`src/rtl/if_stage.sv`:
```
// Instruction-fetch stage: owns the PC, issues single-outstanding fetches and
// registers instruction, PC and IF exception vector into the IF/ID boundary.
module if_stage #(
  parameter logic [31:0] RESET_PC = 32'h0000_0000,
  parameter logic [31:0] EXC_PC   = 32'h0000_0080,
  parameter logic [31:0] NOP_INS  = 32'h0000_0000
) (
  input  logic        clk,
  input  logic        reset,
  input  logic        id_stall,
  input  logic [1:0]  pc_src,
  input  logic [31:0] branch,
  input  logic [27:0] offset28,
  input  logic [31:0] rs,
  input  logic        exc_req,
  input  logic        rfe_req,
  input  logic [31:0] epc,
  output logic        imem_req,
  output logic [31:0] imem_addr,
  input  logic        imem_ack,
  input  logic [31:0] imem_rdata,
  input  logic        imem_err,
  output logic [31:0] ins_out,
  output logic [31:0] pc_out,
  output logic        ins_valid,
  output logic [4:0]  vector_if
);

  typedef enum logic [1:0] {FETCH, HOLD, DROP} state_t;

  state_t      state;
  logic [31:0] pc;
  logic [31:0] drop_addr;
  logic [31:0] skid_ins;
  logic        skid_err;
  logic        started;
  logic        halt;

  logic        redirect;
  logic [31:0] target;
  logic        slot_free;
  logic        misaligned;

  always_comb begin
    redirect = exc_req | rfe_req | (pc_src != 2'b00);
    target   = pc + 32'd4;
    if (exc_req)      target = EXC_PC;
    else if (rfe_req) target = epc;
    else begin
      case (pc_src)
        2'b01:   target = branch;
        2'b10:   target = {pc_out[31:28], offset28};
        2'b11:   target = rs;
        default: target = pc + 32'd4;
      endcase
    end
  end

  assign slot_free  = !ins_valid || !id_stall;
  assign misaligned = (pc[1:0] != 2'b00);

  // DROP keeps presenting the abandoned address until its ack arrives,
  // while pc already holds the redirect target.
  assign imem_req  = ((state == FETCH) && started && !halt && !misaligned) ||
                     (state == DROP);
  assign imem_addr = (state == DROP) ? drop_addr : pc;

  always_ff @(posedge clk) begin
    if (reset) begin
      state     <= FETCH;
      pc        <= RESET_PC;
      drop_addr <= '0;
      skid_ins  <= '0;
      skid_err  <= 1'b0;
      started   <= 1'b0;
      halt      <= 1'b0;
      ins_out   <= NOP_INS;
      pc_out    <= '0;
      ins_valid <= 1'b0;
      vector_if <= '0;
    end else begin
      started <= 1'b1;

      // Consumed slot empties; any later load below overrides this.
      if (ins_valid && !id_stall) begin
        ins_valid <= 1'b0;
        ins_out   <= NOP_INS;
        vector_if <= '0;
      end

      if (redirect) begin
        ins_valid <= 1'b0;
        ins_out   <= NOP_INS;
        vector_if <= '0;
        pc        <= target;
        halt      <= 1'b0;
      end

      case (state)
        FETCH: begin
          if (redirect) begin
            if (imem_req && !imem_ack) begin
              state     <= DROP;
              drop_addr <= pc;
            end
          end else if (imem_req && imem_ack) begin
            if (slot_free) begin
              ins_valid <= 1'b1;
              pc_out    <= pc;
              if (imem_err) begin
                ins_out   <= NOP_INS;
                vector_if <= 5'd5;
                halt      <= 1'b1;
              end else begin
                ins_out   <= imem_rdata;
                vector_if <= '0;
                pc        <= pc + 32'd4;
              end
            end else begin
              skid_ins <= imem_rdata;
              skid_err <= imem_err;
              state    <= HOLD;
            end
          end else if (started && !halt && misaligned && slot_free) begin
            ins_valid <= 1'b1;
            ins_out   <= NOP_INS;
            pc_out    <= pc;
            vector_if <= 5'd4;
            halt      <= 1'b1;
          end
        end

        HOLD: begin
          if (redirect) begin
            state <= FETCH;
          end else if (!id_stall) begin
            state     <= FETCH;
            ins_valid <= 1'b1;
            pc_out    <= pc;
            if (skid_err) begin
              ins_out   <= NOP_INS;
              vector_if <= 5'd5;
              halt      <= 1'b1;
            end else begin
              ins_out   <= skid_ins;
              vector_if <= '0;
              pc        <= pc + 32'd4;
            end
          end
        end

        DROP: begin
          if (imem_ack) state <= FETCH;
        end

        default: state <= FETCH;
      endcase
    end
  end

endmodule

```
`config.mk`:
```
export PLATFORM = ihp-sg13g2
export DESIGN_NAME = if_stage
export DESIGN_NICKNAME = d
export VERILOG_FILES = /design/src/rtl/if_stage.sv
export SDC_FILE = /design/constraint.sdc
export NUM_CORES = 1
export LEC_CHECK = 0
export ABC_CLOCK_PERIOD_IN_PS = 2200
export BUFFER_PORTS_ARGS = -buffer_cell sg13g2_buf_2
export CELL_PAD_IN_SITES_DETAIL_PLACEMENT = 0
export CELL_PAD_IN_SITES_GLOBAL_PLACEMENT = 1
export CORE_MARGIN = 18
export CORE_UTILIZATION = 33
export CTS_BUF_LIST = sg13g2_buf_8
export DETAILED_ROUTE_END_ITERATION = 7
export PLACE_DENSITY = 0.65
export SLEW_MARGIN = 0
export SYNTH_ARGS = -nofsm -noshare
export SYNTH_HDL_FRONTEND = slang
export SYNTH_SLANG_ARGS = --single-unit
```
`constraint.sdc`:
```
create_clock -name clk -period 2.2 [get_ports clk]
set_clock_uncertainty 0.15 [all_clocks]
set_input_delay 0.33 -clock clk [delete_from_list [all_inputs] [get_ports clk]]
set_output_delay 0.33 -clock clk [all_outputs]
set_load 0.02 [all_outputs]
```
Word-level counts from Yosys, hierarchy flattened

Index checks and enable logic that the tools add are counted.

Bits in writable memories: 0
Bits in latches: 0
Memory bits (read-only): 0
Logic and storage cells: 125
Memories: 0
Output and inout bits: 103
Bits in registers: 171

Add/sub/neg operators: 1
Order comparisons: 0
Shift-type cells: 0
Eq/ne operators: 15
Multiplexer cells: 70
Bitwise operators: 4
$mul: 0
Reductions and logical operators: 24
Div/mod/pow operators: 0

Operators by type and width:

| operator              | number |
|---|---|
| $mux 32               | 27 |
| $pmux 32 s2           | 3 |
| $pmux 32 s3           | 1 |
| $mux 5                | 8 |
| $add 32x3->32 const B | 1 |
| $mux 1                | 18 |
| $mux 2                | 7 |
| $pmux 5 s2            | 1 |
| $logic_and 1x1->1     | 9 |
| $ne 3x3->1 const B    | 3 |
| $ne 2x2->1 const B    | 4 |
| $eq 2x2->1 const B    | 3 |
| $mux 3                | 2 |
| $ne 3x2->1 const B    | 2 |
| $pmux 2 s3            | 1 |
| $reduce_and 6->1      | 1 |
| $reduce_bool 2->1     | 3 |
| $logic_not 1->1       | 5 |
| $reduce_and 5->1      | 1 |
| $eq 2x1->1 const B    | 2 |
| $pmux 1 s2            | 2 |
| $reduce_and 4->1      | 1 |
| $ne 3x1->1 const B    | 1 |
| $reduce_and 3->1      | 1 |
| 4 further kinds       | 7 |

Depth between registers and ports, before layout

Gate-level depths: netlist of the first run.

Word-level depth: 10
Depth in mapped cells: 10
Depth with buffers taken out: 6

Worst setup path before layout of the first run

OpenSTA, ideal clock, no wires.

Path kind: input-to-reg
Start: input port pc_src[0]
End: register skid_err
Required time: 1.924 ns
Stages on the path: 7
Buffers on the path: 2
Slack: 0.607 ns
Data arrival time: 1.317 ns
Path through: buf_4 > nor3_2 > nand2_2 > nor4_2 > buf_8 > nand2_1 > a21oi_1

Longest elaborated chain between the ends: 4

RTL lines:

| what                       | RTL line | text |
|---|---|---|
| start: declaration         | 11       | `input logic [1:0] pc_src,` |
| $reduce_bool 2->1          | 45       | `redirect = exc_req \| rfe_req \| (pc_src != 2'b00);` |
| $or 1x1->1                 | 45       |  |
| $not 1->1 (no line)        | -        |  |
| $reduce_and 4->1 (no line) | -        |  |
| end signal: assignment     | 121      | `skid_err <= imem_err;` |
| end: declaration           | 35       | `logic skid_err;` |

No other way between the ends.
A chain may end at the register's enable or synchronous reset.

Worst setup path after layout of the first run

Start: register state[1]
End: output port imem_addr[11]

Longest elaborated chain between the ends: 2

RTL lines:

| what                     | RTL line | text |
|---|---|---|
| start: declaration       | 31       | `state_t state;` |
| start signal: assignment | 70       | `state <= FETCH;` |
| start signal: assignment | 103      | `state <= DROP;` |
| start signal: assignment | 122      | `state <= HOLD;` |
| $eq 2x2->1               | 66       | `assign imem_addr = (state == DROP) ? drop_addr : pc;` |
| $mux 32                  | 66       |  |
| end: declaration         | 19       | `output logic [31:0] imem_addr,` |

No other way between the ends.

==> results by stage, run 1 <==
Cells and area:
- The share of post-route cells with drive strength above 1 is 0.216.
- Summing all flip-flop and latch instances after layout gives 8380 um2.
- Fill cells in the final layout number 3366.
- The net total in the final layout is 1768.
- The number of inserted diodes is 0.
- Relative to the synthesized area, the layout overhead comes to 28.3%.
- In the final layout, the multi-input gates occupy 7480 um2.
- The final core utilization is 0.427.

Pwr:
- The completed layout was analyzed and its total power is 7.42 mW.
- Power spread over the standard cell area amounts to 336 nW/um2.
- The largest voltage drop on the vdd net is 10.0 mV.
- The static leakage is 1930 nW.

Placed design:
- Routability-driven placement finished with a final weighted congestion of 0.582.
- Summed over all nets, the half-perimeter wirelength after detailed placement is 37.6 mm.
- The number of input and output port buffers inserted is 267.

STA:
- The final number of hold-violating endpoints is 0.
- The highest attainable clock frequency is 517 MHz.
- The final hold slack is 55.7 ps.
- For the finished layout, the period the worst path requires is 1940 ps.
- Setup repair after global routing left no endpoint under its margin.
- The max-fanout violation count is 1.
- The number of max-slew violations in the final report is 0.
- The count of final setup violators is 0.
- At the pin with the least slew margin, the transition time is 595 ps.
- The post-route clock period utilization is 0.880.
- The worst pin sits at a relative slew slack of 0.763.

Route:
- The total DRC errors in the routed layout is 0.
- The final antenna-violating net count is 0.
- The pre-antenna-repair detailed-routing pass consisted of 6 iterations.
- The via count is 8818.
- After detailed routing, the average wire length per cell comes to 28.3 um.
- For this block, the routed nets add up to 45.7 mm of wire.
- The via-per-instance ratio is 5.47.
- The number of DRC markers in iteration 0 is 346.

Critical path:
- The worst path required time is 1720 ps.
- The reg2reg setup slack is 270 ps.
- The arrival time at the worst endpoint is 1460 ps.
- STA classifies the critical path endpoint as an output pin.
- STA classifies the critical path startpoint as a flop.
- By startpoint and endpoint, the worst setup path is classified as flop to output pin.
- The reg-to-reg startpoint is pc[11].
- The destination of the worst register-to-register timing path is pc[30].
- The biggest fanout along the worst timing path is 8.
- The worst reg2reg path depth is 6.

Outcome:
- The checks that failed: fanout limit.
- The run finished, with violations left.

Synthesis:
- In the post-synthesis netlist, the cell with the most instances is nand2_1.
- Ranked by total cell area, the synthesized netlist is headed by dfrbpq_1 (49%), nand2_1 (11%), mux2_1 (6.6%).
- The largest total area in the synthesized netlist belongs to dfrbpq_1.
- The total of flip-flops plus latches after synthesis is 171.
- The commonest cells after synthesis are nand2_1 (255), dfrbpq_1 (171), a21oi_1 (115).
- For this run, the number of Yosys warnings is 1.
- After synthesis, the netlist uses 33 different library cells.
- Synthesis produced 1090 cells.
- The mean instance size in the synthesized netlist is 15.8 um2.
- In the synthesized netlist the dominant register cell turns out to be dfrbpq_1.
- The area of the mapped netlist is 17200 um2.
- The fraction of the yosys area taken by sequential cells is 0.487.
- The share of synthesized area in the top cell type comes to 0.487.

Worst hold path:
- The class of the tightest hold or removal check is input pin to flop.
- For hold timing, the worst endpoint is skid_ins[13].
- The startpoint identified for the worst hold timing path is imem_rdata[13].
- The cell depth of the worst hold path is 3.

Clock tree:
- The total CTS buffers is 49.
- The source-to-sink clock delay at the later pin of the worst-skew pair is 300 ps.
- The clock tree from TritonCTS is done.
- The H-tree was split into 5 levels.
- The clock passes through at most 3 buffers.
- The clock tree root driver cell is buf_8.
- The number of sinks handled by clock tree synthesis is 171.
- Clock-pin slew was measured on the worst setup and hold paths at 30 ps.

Floorplanning:
- The floorplan step set the die width to 264 um.
- The flow inserted 0 tap cells.
- The floorplan step defined a die boundary enclosing 69900 um2.
- The number of top-level pins is 268.
- The starting utilization of the core area is 0.333.
- The floorplan has 60 rows.
- The floorplan step defined a core boundary enclosing 51700 um2.
- In this run the vertical extent of the chip is 264 um.

Global route:
- The total overflow left after global routing is 0.
- The number of antenna violations at the first check in global routing came to 0.
- Entering global routing, the biggest net connects 17 pins.
- The number of global-route vias before repair is 9254.
- The total routing usage reported by global routing is 0.0843.
- The first global-routing pass estimated 66.9 mm of wire.

Run:
- Across the run, the number of max-cap violations was 0.
state kept, by name (all words and copies together) (netlist names), 2 cells and up:
register   flops
drop_addr     32
state          2
pc_out        32
skid_ins      32
ins_out       32
vector_if      5
pc            32
worst max-delay path, cell delays in order, from the launching register on:
cell,delay [ps]
dfrbpq_1,210
buf_1,200
nand2_2,200
buf_1,240
mux2_2,200
buf_2,100
timing repair:
item,CTS,global route
gates resized for setup,0,1
endpoints found under the setup margin,0,18
hold buffers,0,0
setup buffers,0,1
worst max-delay path by stage:
stage,startpoint,to,slack (ps),depth (start not counted)
finish,state[1],imem_addr[11],260,5
global route,pc[1],drop_addr[19],70,6
CTS,pc[0],skid_ins[23],50,8
detailed placement,rfe_req,skid_ins[23],-80,9
global placement,pc_src[0],ins_out[27],170,8
floorplan,pc_src[0],skid_err,610,7
where the power goes:
group	internal (mW)	switching [mW]
Combinational	0.222	0.295
Clock	1.65	0.971
Sequential	4.26	0.0290
layout by cell type (no fill, tap or decap), types with 55 or more instances in the layout:
master,n
a22oi_1,67
a21oi_1,115
dfrbpq_1,171
o21ai_1,98
mux2_1,63
buf_2,282
inv_1,55
nand2_1,254
buf_1,110
tiehi,171
final cells by class:
| type | instances | area share |
|---|---|---|
| Timing Repair Buffer | 401 | 0.160 |
| Inverter | 44 | 0.0108 |
| Tie cell | 171 | 0.0562 |
| Multi-Input combinational cell | 765 | 0.339 |
| Clock buffer | 49 | 0.0523 |
| Clock inverter | 11 | 0.00271 |
| Sequential cell | 171 | 0.379 |
routing by layer:
layer   global-route usage  wire length (um)  up-vias
Metal2               0.200             23900     3997
Metal3               0.142             21200       96
Metal1                   -                 -     4725
Metal5                   0                 0        -
Metal4                   0               615        0
kinds of logic (layout without fill, tap and decap cells):
group	Yosys count	after routing	synth area share
AO/OA/AOI/OAI	295	295	0.166
XOR/XNOR	25	25	0.0211
buffers and inverters	153	505	0.0783
flip-flops	171	171	0.487
multiplexers	64	64	0.0676
other	1	171	0.000422
AND/OR/NAND/NOR	381	381	0.180
metrics by stage:
step | instance area, um2 | setup TNS (ps) | worst slack, ps | instances
final | 22100 | 0 | 265 | 1612
after detailed placement | 20900 | -522 | -76.3 | 1551
after floorplan | 18400 | 0 | 607 | 1260
after global routing | 22100 | 0 | 66.2 | 1612
after global placement | 20800 | 0 | 167 | 1549
after CTS | 22100 | 0 | 50.4 | 1611
(Power assumes the default switching activity.)
==> run 2, diff against run 1 <==
- CORE_ASPECT_RATIO: not set -> 1.25
==> run 2 against run 1 <==
- the flow still finishes with violations (fanout limit)
- cell count unchanged
- design area down 0.13%
- sequential share of layout area barely moved
- global-route usage barely moved
- utilization about the same
- critical path depth rose by 2
- sequential cell count unchanged
- maximum frequency is 4.9% lower
==> results by stage, run 2 (synthesis gave the netlist of run 1 again) <==
STA:
- The normalized max-slew margin was 0.714 (-0.0485).
- The worst path setup slack after routing is 164 ps (-101 ps).
- The count of final setup violators is 0 (unchanged).
- The post-route clock period utilization was 0.926 (+0.0458).
- The post-route minimum period is 2040 ps (+101 ps).
- The number of max-slew violations in the final report is 0 (unchanged).
- The final hold slack came to 52.4 ps (-3.29 ps).
- The highest attainable clock frequency is 491 MHz (-4.9%).
- The slew of the pin with the lowest slew margin is 717 ps (+122 ps).
- The sum of negative setup slack is 0 ps (unchanged).
- The final number of hold-violating endpoints is 0 (unchanged).
- The max-fanout violation count is 1 (unchanged).
- Setup repair after global routing left no endpoint under its margin.

Global route:
- The number of antenna violations at the first check in global routing is 0 (unchanged).
- The number of global-route vias before repair is 9332 (+0.84%).
- The global-route congestion overflow total is 0 (unchanged).
- The total routing usage reported by global routing came to 0.0841 (-0.000267).
- The largest net degree at the start of global routing is 17 (unchanged).
- The global-route wire length before repair came to 66.6 mm (-0.38%).

Critical path:
- The sort of element at the start of the critical path is a flop.
- The biggest fanout along the worst timing path is 8 (unchanged).
- The worst setup path is of the flop to output pin kind.
- The critical path endpoint category is an output pin.
- The arrival time at the worst endpoint is 1560 ps (+100 ps).
- The worst path required time is 1720 ps (about the same).

Floorplanning:
- The die outline area is 70000 um2 (+0.14%).
- The number of cell rows was 67 (+12%).
- The area of the placeable core is 51700 um2 (about the same).
- The number of well taps was 0 (unchanged).
- The number of top-level pins was 268 (unchanged).
- The floorplan die height is 291 um (+10%).
- The die width is 240 um (-9.1%).
- The starting utilization of the core area is 0.333 (about the same).

Placed design:
- The placed cell count is 1552 (+0.064%).
- The half-perimeter wire length after placement is 37.0 mm (-1.6%).
- The number of input and output port buffers inserted is 267 (unchanged).
- The instance area after placement is 20800 um2 (-0.14%).
- The last weighted congestion value of the routability-driven placer is 0.620 (+6.5%).
- The pre-CTS worst setup slack is 121 ps (+198 ps).

Route:
- The via count is 8852 (+0.39%).
- The final antenna-violating net count is 0 (unchanged).
- The wire length after detailed routing is 44.8 mm (-2.0%).
- The total DRC errors in the routed layout came to 0 (unchanged).
- The number of DRC markers in iteration 0 is 463 (+34%).
- The via-per-instance ratio is 5.49 (+0.39%).
- The per-cell routed wire length is 27.8 um (-2.0%).
- The detailed-router iteration count before antenna repair is 4 (-2).

Clock tree:
- The number of H-tree branching levels is 5 (unchanged).
- The clock tree buffer depth is 3 (unchanged).
- The clock transition at the registers of the reported paths is 30 ps (about the same).
- The clock tree root driver cell is buf_8.
- The source-to-sink clock delay at the later pin of the worst-skew pair is 310 ps (about the same).
- The hold buffer count at cts was 0 (unchanged).
- The number of sinks handled by clock tree synthesis was 171 (unchanged).
- The total CTS buffers is 49 (unchanged).
- The clock tree from TritonCTS is done.

Pwr:
- The clock network fraction of design power is 0.352 (about the same).
- The sequential fraction of design power is 0.579 (about the same).
- The total power per unit cell area is 336 nW/um2 (about the same).
- The cell-internal power is 6.13 mW (about the same).
- The overall power is 7.41 mW (-0.14%).
- The total net switching power was 1.28 mW (-0.88%).
- The proportion of total power due to net switching is 0.173 (-0.00128).
- The static leakage was 1940 nW (+0.56%).
- The power share of the combinational group is 0.069 (about the same).
- The largest voltage drop on the vdd net came to 5.67 mV (-44%).

Worst hold path:
- The class of the tightest hold or removal check is input pin to flop.

Cells and area:
- The area growth from synthesis to layout is 28.1%.
- The share of post-route cells with drive strength above 1 came to 0.217 (+0.000620).
- The cell area after layout is 22100 um2 (-0.13%).
- The number of standard cells in the layout, taps in and fillers out came to 1612 (unchanged).
- The top cell types in the final layout, fill and taps aside, are buf_2 (286), nand2_1 (255), dfrbpq_1 (171), tiehi (171), a21oi_1 (115).
- The net total in the final layout was 1768 (unchanged).
- The number of inserted diodes was 0 (unchanged).
- The fill cell total of the finished layout is 3310 (-1.7%).
- The most common cell after layout, fill and taps aside is buf_2.
- The final core utilization is 0.427 (about the same).

Outcome:
- The final reports fail on fanout limit.
- The run finished, with violations left.

Run:
- The number of max-cap violations was 0 (unchanged).
==> run 2: worst max-delay path: stages (launching register included) <==
cell	delay, ps
dfrbpq_1	230
buf_1	170
inv_1	110
nand2_1	60
buf_2	180
buf_4	180
mux2_2	190
buf_2	110
==> run 2: per-layer routing <==
layer,vias to the layer above,GRT usage,wire (um)
Metal5,-,0,0
Metal2,4008,0.207,23600
Metal3,128,0.136,20200
Metal4,0,0.00112,968
Metal1,4716,-,-
==> run 2: repair_timing <==
| action | in CTS | in global routing |
|---|---|---|
| gates resized for setup | 0 | 4 |
| endpoints found under the setup margin | 0 | 18 |
| setup buffers | 0 | 0 |
==> run 2: cell type report <==
cell class / count / area (um2) / share of cell area
tie: 171 / 1240 / 0.0563
clock inverter: 11 / 59.9 / 0.00272
sequential: 171 / 8380 / 0.380
clock buffer: 49 / 1160 / 0.0524
multi-input combinational: 765 / 7480 / 0.339
inverter: 44 / 240 / 0.0109
timing repair buffer: 401 / 3500 / 0.159
==> run 2: worst paths after layout <==
kind              cells after the start       endpoint         start  slack, ps
hold reg to reg                       1   drop_addr[1]  drop_addr[1]        120
hold / removal                        2       state[1]      imem_ack         50
setup / recovery                      7  imem_addr[11]      state[0]        160
setup reg to reg                      7  drop_addr[25]      state[0]        260
==> run 2: power groups by stage <==
stage,logic [mW],registers (mW),clock network (mW)
after floorplan,0.311,4.31,0
after global placement,0.507,4.33,0
after detailed placement,0.509,4.33,0
after CTS,0.511,4.29,2.66
after global routing,0.566,4.29,2.82
final,0.512,4.29,2.61
==> run 3, diff against run 2 <==
- HOLD_SLACK_MARGIN: not set -> 0.06
==> run 3 against run 2 <==
- the run still ends with fanout limit unresolved
- total power grew 0.49%
- routed wire length is 0.79% higher
- register-to-register slack improved by 50 ps
- design area is 2.5% higher
- hold slack gained 70 ps
- via count rose by 1.0%
- critical endpoint unchanged
- largest cell class unchanged
- highest routed layer unchanged
==> results by stage, run 3 (synthesis gave the netlist of run 1 again) <==
Floorplanning:
- The area of the placeable core is 51700 um2 (unchanged).
- The number of top-level pins is 268 (unchanged).
- The die outline area is 70000 um2 (unchanged).
- The floorplan die height came to 291 um (unchanged).
- The starting utilization of the core area is 0.333 (unchanged).
- The die width came to 240 um (unchanged).
- The number of well taps is 0 (unchanged).
- The number of cell rows is 67 (unchanged).

Pwr:
- The power share of the combinational group is 0.074 (+0.005).
- The cell-internal power is 6.16 mW (+0.52%).
- The total power per unit cell area is 329 nW/um2 (-2.0%).
- The sequential fraction of design power came to 0.576 (-0.003).
- The static leakage is 1920 nW (-1.0%).
- The clock network fraction of design power is 0.350 (-0.002).
- The total net switching power is 1.29 mW (+0.31%).
- The overall power was 7.45 mW (+0.49%).
- The largest voltage drop on the vdd net is 5.67 mV (about the same).
- The proportion of total power due to net switching is 0.173 (-0.000300).

Clock tree:
- The clock tree root driver cell is buf_8.
- The clock tree buffer depth was 3 (unchanged).
- The number of sinks handled by clock tree synthesis is 171 (unchanged).
- The number of H-tree branching levels is 5 (unchanged).
- The total CTS buffers was 49 (unchanged).
- The source-to-sink clock delay at the later pin of the worst-skew pair came to 310 ps (about the same).
- The clock transition at the registers of the reported paths came to 30 ps (about the same).
- TritonCTS built the clock tree.

Cells and area:
- The share of post-route cells with drive strength above 1 is 0.212 (-0.00447).
- The final core utilization is 0.438 (+0.0107).
- The number of standard cells in the layout, taps in and fillers out is 1646 (+2.1%).
- Compared with the post-synthesis result, the final layout area differs by 31.3%.
- The net total in the final layout is 1802 (+1.9%).
- The number of inserted diodes is 0 (unchanged).
- The most common cell after layout, fill and taps aside is buf_2.
- In the layout the commonest cells are buf_2 (286), nand2_1 (255), dfrbpq_1 (171), tiehi (171), a21oi_1 (115).

Placed design:
- The half-perimeter wire length after placement is 37.0 mm (unchanged).
- The number of input and output port buffers inserted is 267 (unchanged).
- The last weighted congestion value of the routability-driven placer is 0.620 (unchanged).
- The placed cell count came to 1552 (unchanged).

Critical path:
- STA classifies the critical path endpoint as an output pin.
- The worst path required time was 1720 ps (about the same).
- The biggest fanout along the worst timing path is 8 (unchanged).
- The sort of element at the start of the critical path is a flop.
- The total buffers and inverters traversed by the critical path was 5 (unchanged).
- Among the stages of the critical path, the cell type that occurs most often is buf_2.
- The worst stage delay on the critical path is 230 ps (about the same).
- The largest delay contributor family on the critical path is buffers and inverters.
- The setup path with the least slack is of type flop to output pin.
- The arrival time at the worst endpoint is 1560 ps (about the same).
- Walking the worst path, the cells encountered are buf_1 -> inv_1 -> nand2_1 -> buf_2 -> buf_4 -> mux2_2 -> buf_2.
- The critical-path cell with the highest stage delay is dfrbpq_1.

Global route:
- The global-route layer with the greatest usage is Metal2.
- The largest net degree at the start of global routing was 17 (unchanged).
- The number of global-route vias before repair came to 9453 (+1.3%).
- The fraction of Metal4 tracks used by global routing is 0.00112 (unchanged).
- The global-route wire length before repair is 67.2 mm (+0.82%).
- The global routing Metal3 resource utilization is 0.136 (+0.000195).
- The number of antenna violations at the first check in global routing is 0 (unchanged).
- The global-route Metal2 utilization came to 0.208 (+0.00175).
- The global-route congestion overflow total is 0 (unchanged).
- The total routing usage reported by global routing is 0.0845 (+0.000439).

STA:
- Setup repair after global routing left no endpoint under its margin.
- The sum of negative setup slack was 0 ps (unchanged).
- The count of final setup violators came to 0 (unchanged).
- The normalized max-slew margin is 0.759 (+0.0454).
- The final number of hold-violating endpoints came to 0 (unchanged).
- The max-fanout violation count is 1 (unchanged).
- The post-route clock period utilization is 0.925 (about the same).
- The slew of the pin with the lowest slew margin is 603 ps (-114 ps).
- The post-route minimum period is 2040 ps (-0.874 ps).
- The number of max-slew violations in the final report is 0 (unchanged).
- The final hold slack is 123 ps (+70.3 ps).
- The highest attainable clock frequency came to 491 MHz (about the same).

Worst hold path:
- The class of the tightest hold or removal check is flop to flop.

Route:
- The wire length on Metal2 was 24.1 mm (+2.0%).
- The via-per-instance ratio is 5.43 (-1.1%).
- The total DRC errors in the routed layout came to 0 (unchanged).
- The detailed-router iteration count before antenna repair is 4 (unchanged).
- The number of DRC markers in iteration 0 is 443 (-4.3%).
- The final antenna-violating net count is 0 (unchanged).
- The Metal4 wire length is 815 um (-16%).
- The via count is 8942 (+1.0%).
- The wire length after detailed routing is 45.1 mm (+0.79%).
- The per-cell routed wire length was 27.4 um (-1.3%).
- The total Metal3 wirelength after detailed routing is 20.3 mm (+0.21%).

Outcome:
- The final reports fail on fanout limit.
- The flow ran to the end, but the final reports show violations.

Run:
- The number of max-cap violations was 0 (unchanged).
-- run 3: cell count changes in the layout (fill, tap and decap cells not counted), sizes merged --
cell,previous run,this run
dlygate4sd3,0,34
-- run 3: power by group through the flow --
stage	Clock, mW	Combinational (mW)	Sequential (mW)
global placement	0	0.507	4.33
floorplan	0	0.311	4.31
finish	2.61	0.550	4.29
detailed placement	0	0.509	4.33
global route	2.82	0.606	4.29
CTS	2.66	0.549	4.29
-- run 3: metal layers --
layer   share of wire  vias up
Metal1              -     4785
Metal3           0.45      132
Metal2           0.53     4025
Metal4          0.018        0
Metal5              0        -
-- run 3: layout make-up --
| class | instances | area, um2 |
|---|---|---|
| sequential | 171 | 8380 |
| fill | 3261 | 29100 |
| clock buffer | 49 | 1160 |
| clock inverter | 11 | 59.9 |
| timing repair buffer | 435 | 4050 |
| tie | 171 | 1240 |
| inverter | 44 | 240 |
| multi-input combinational | 765 | 7480 |
-- run 3: worst paths after layout --
path                start       endpoint  slack (ps)  cells after the start
max              state[0]  imem_addr[11]         160                      7
min          drop_addr[1]   drop_addr[1]         120                      1
max reg2reg        pc[11]         pc[29]         310                      6
min reg2reg  drop_addr[1]   drop_addr[1]         120                      1
-- run 3: metrics by stage --
stage / setup WS [ps] / area [um2]
6_report: 165 / 22600
5_1_grt: 0.133 / 22600
4_1_cts: 9.88 / 22600
3_5_place_dp: 121 / 20800
3_3_place_gp: 134 / 20800
2_1_floorplan: 607 / 18400
-- run 3: worst register-to-register path, stage by stage, from the launching register on --
cell	delay, ps
dfrbpq_1	250
nand4_1	300
nor4_2	330
nand4_1	360
nor3_1	170
xnor2_1	130
o21ai_1	70
-- run 3: repair_timing --
action | in CTS | in global routing
endpoints found under the hold margin | 52 | 0
setup buffers | 0 | 0
setup endpoints to repair | 0 | 18
gates resized for setup | 0 | 4
hold buffers | 34 | 0
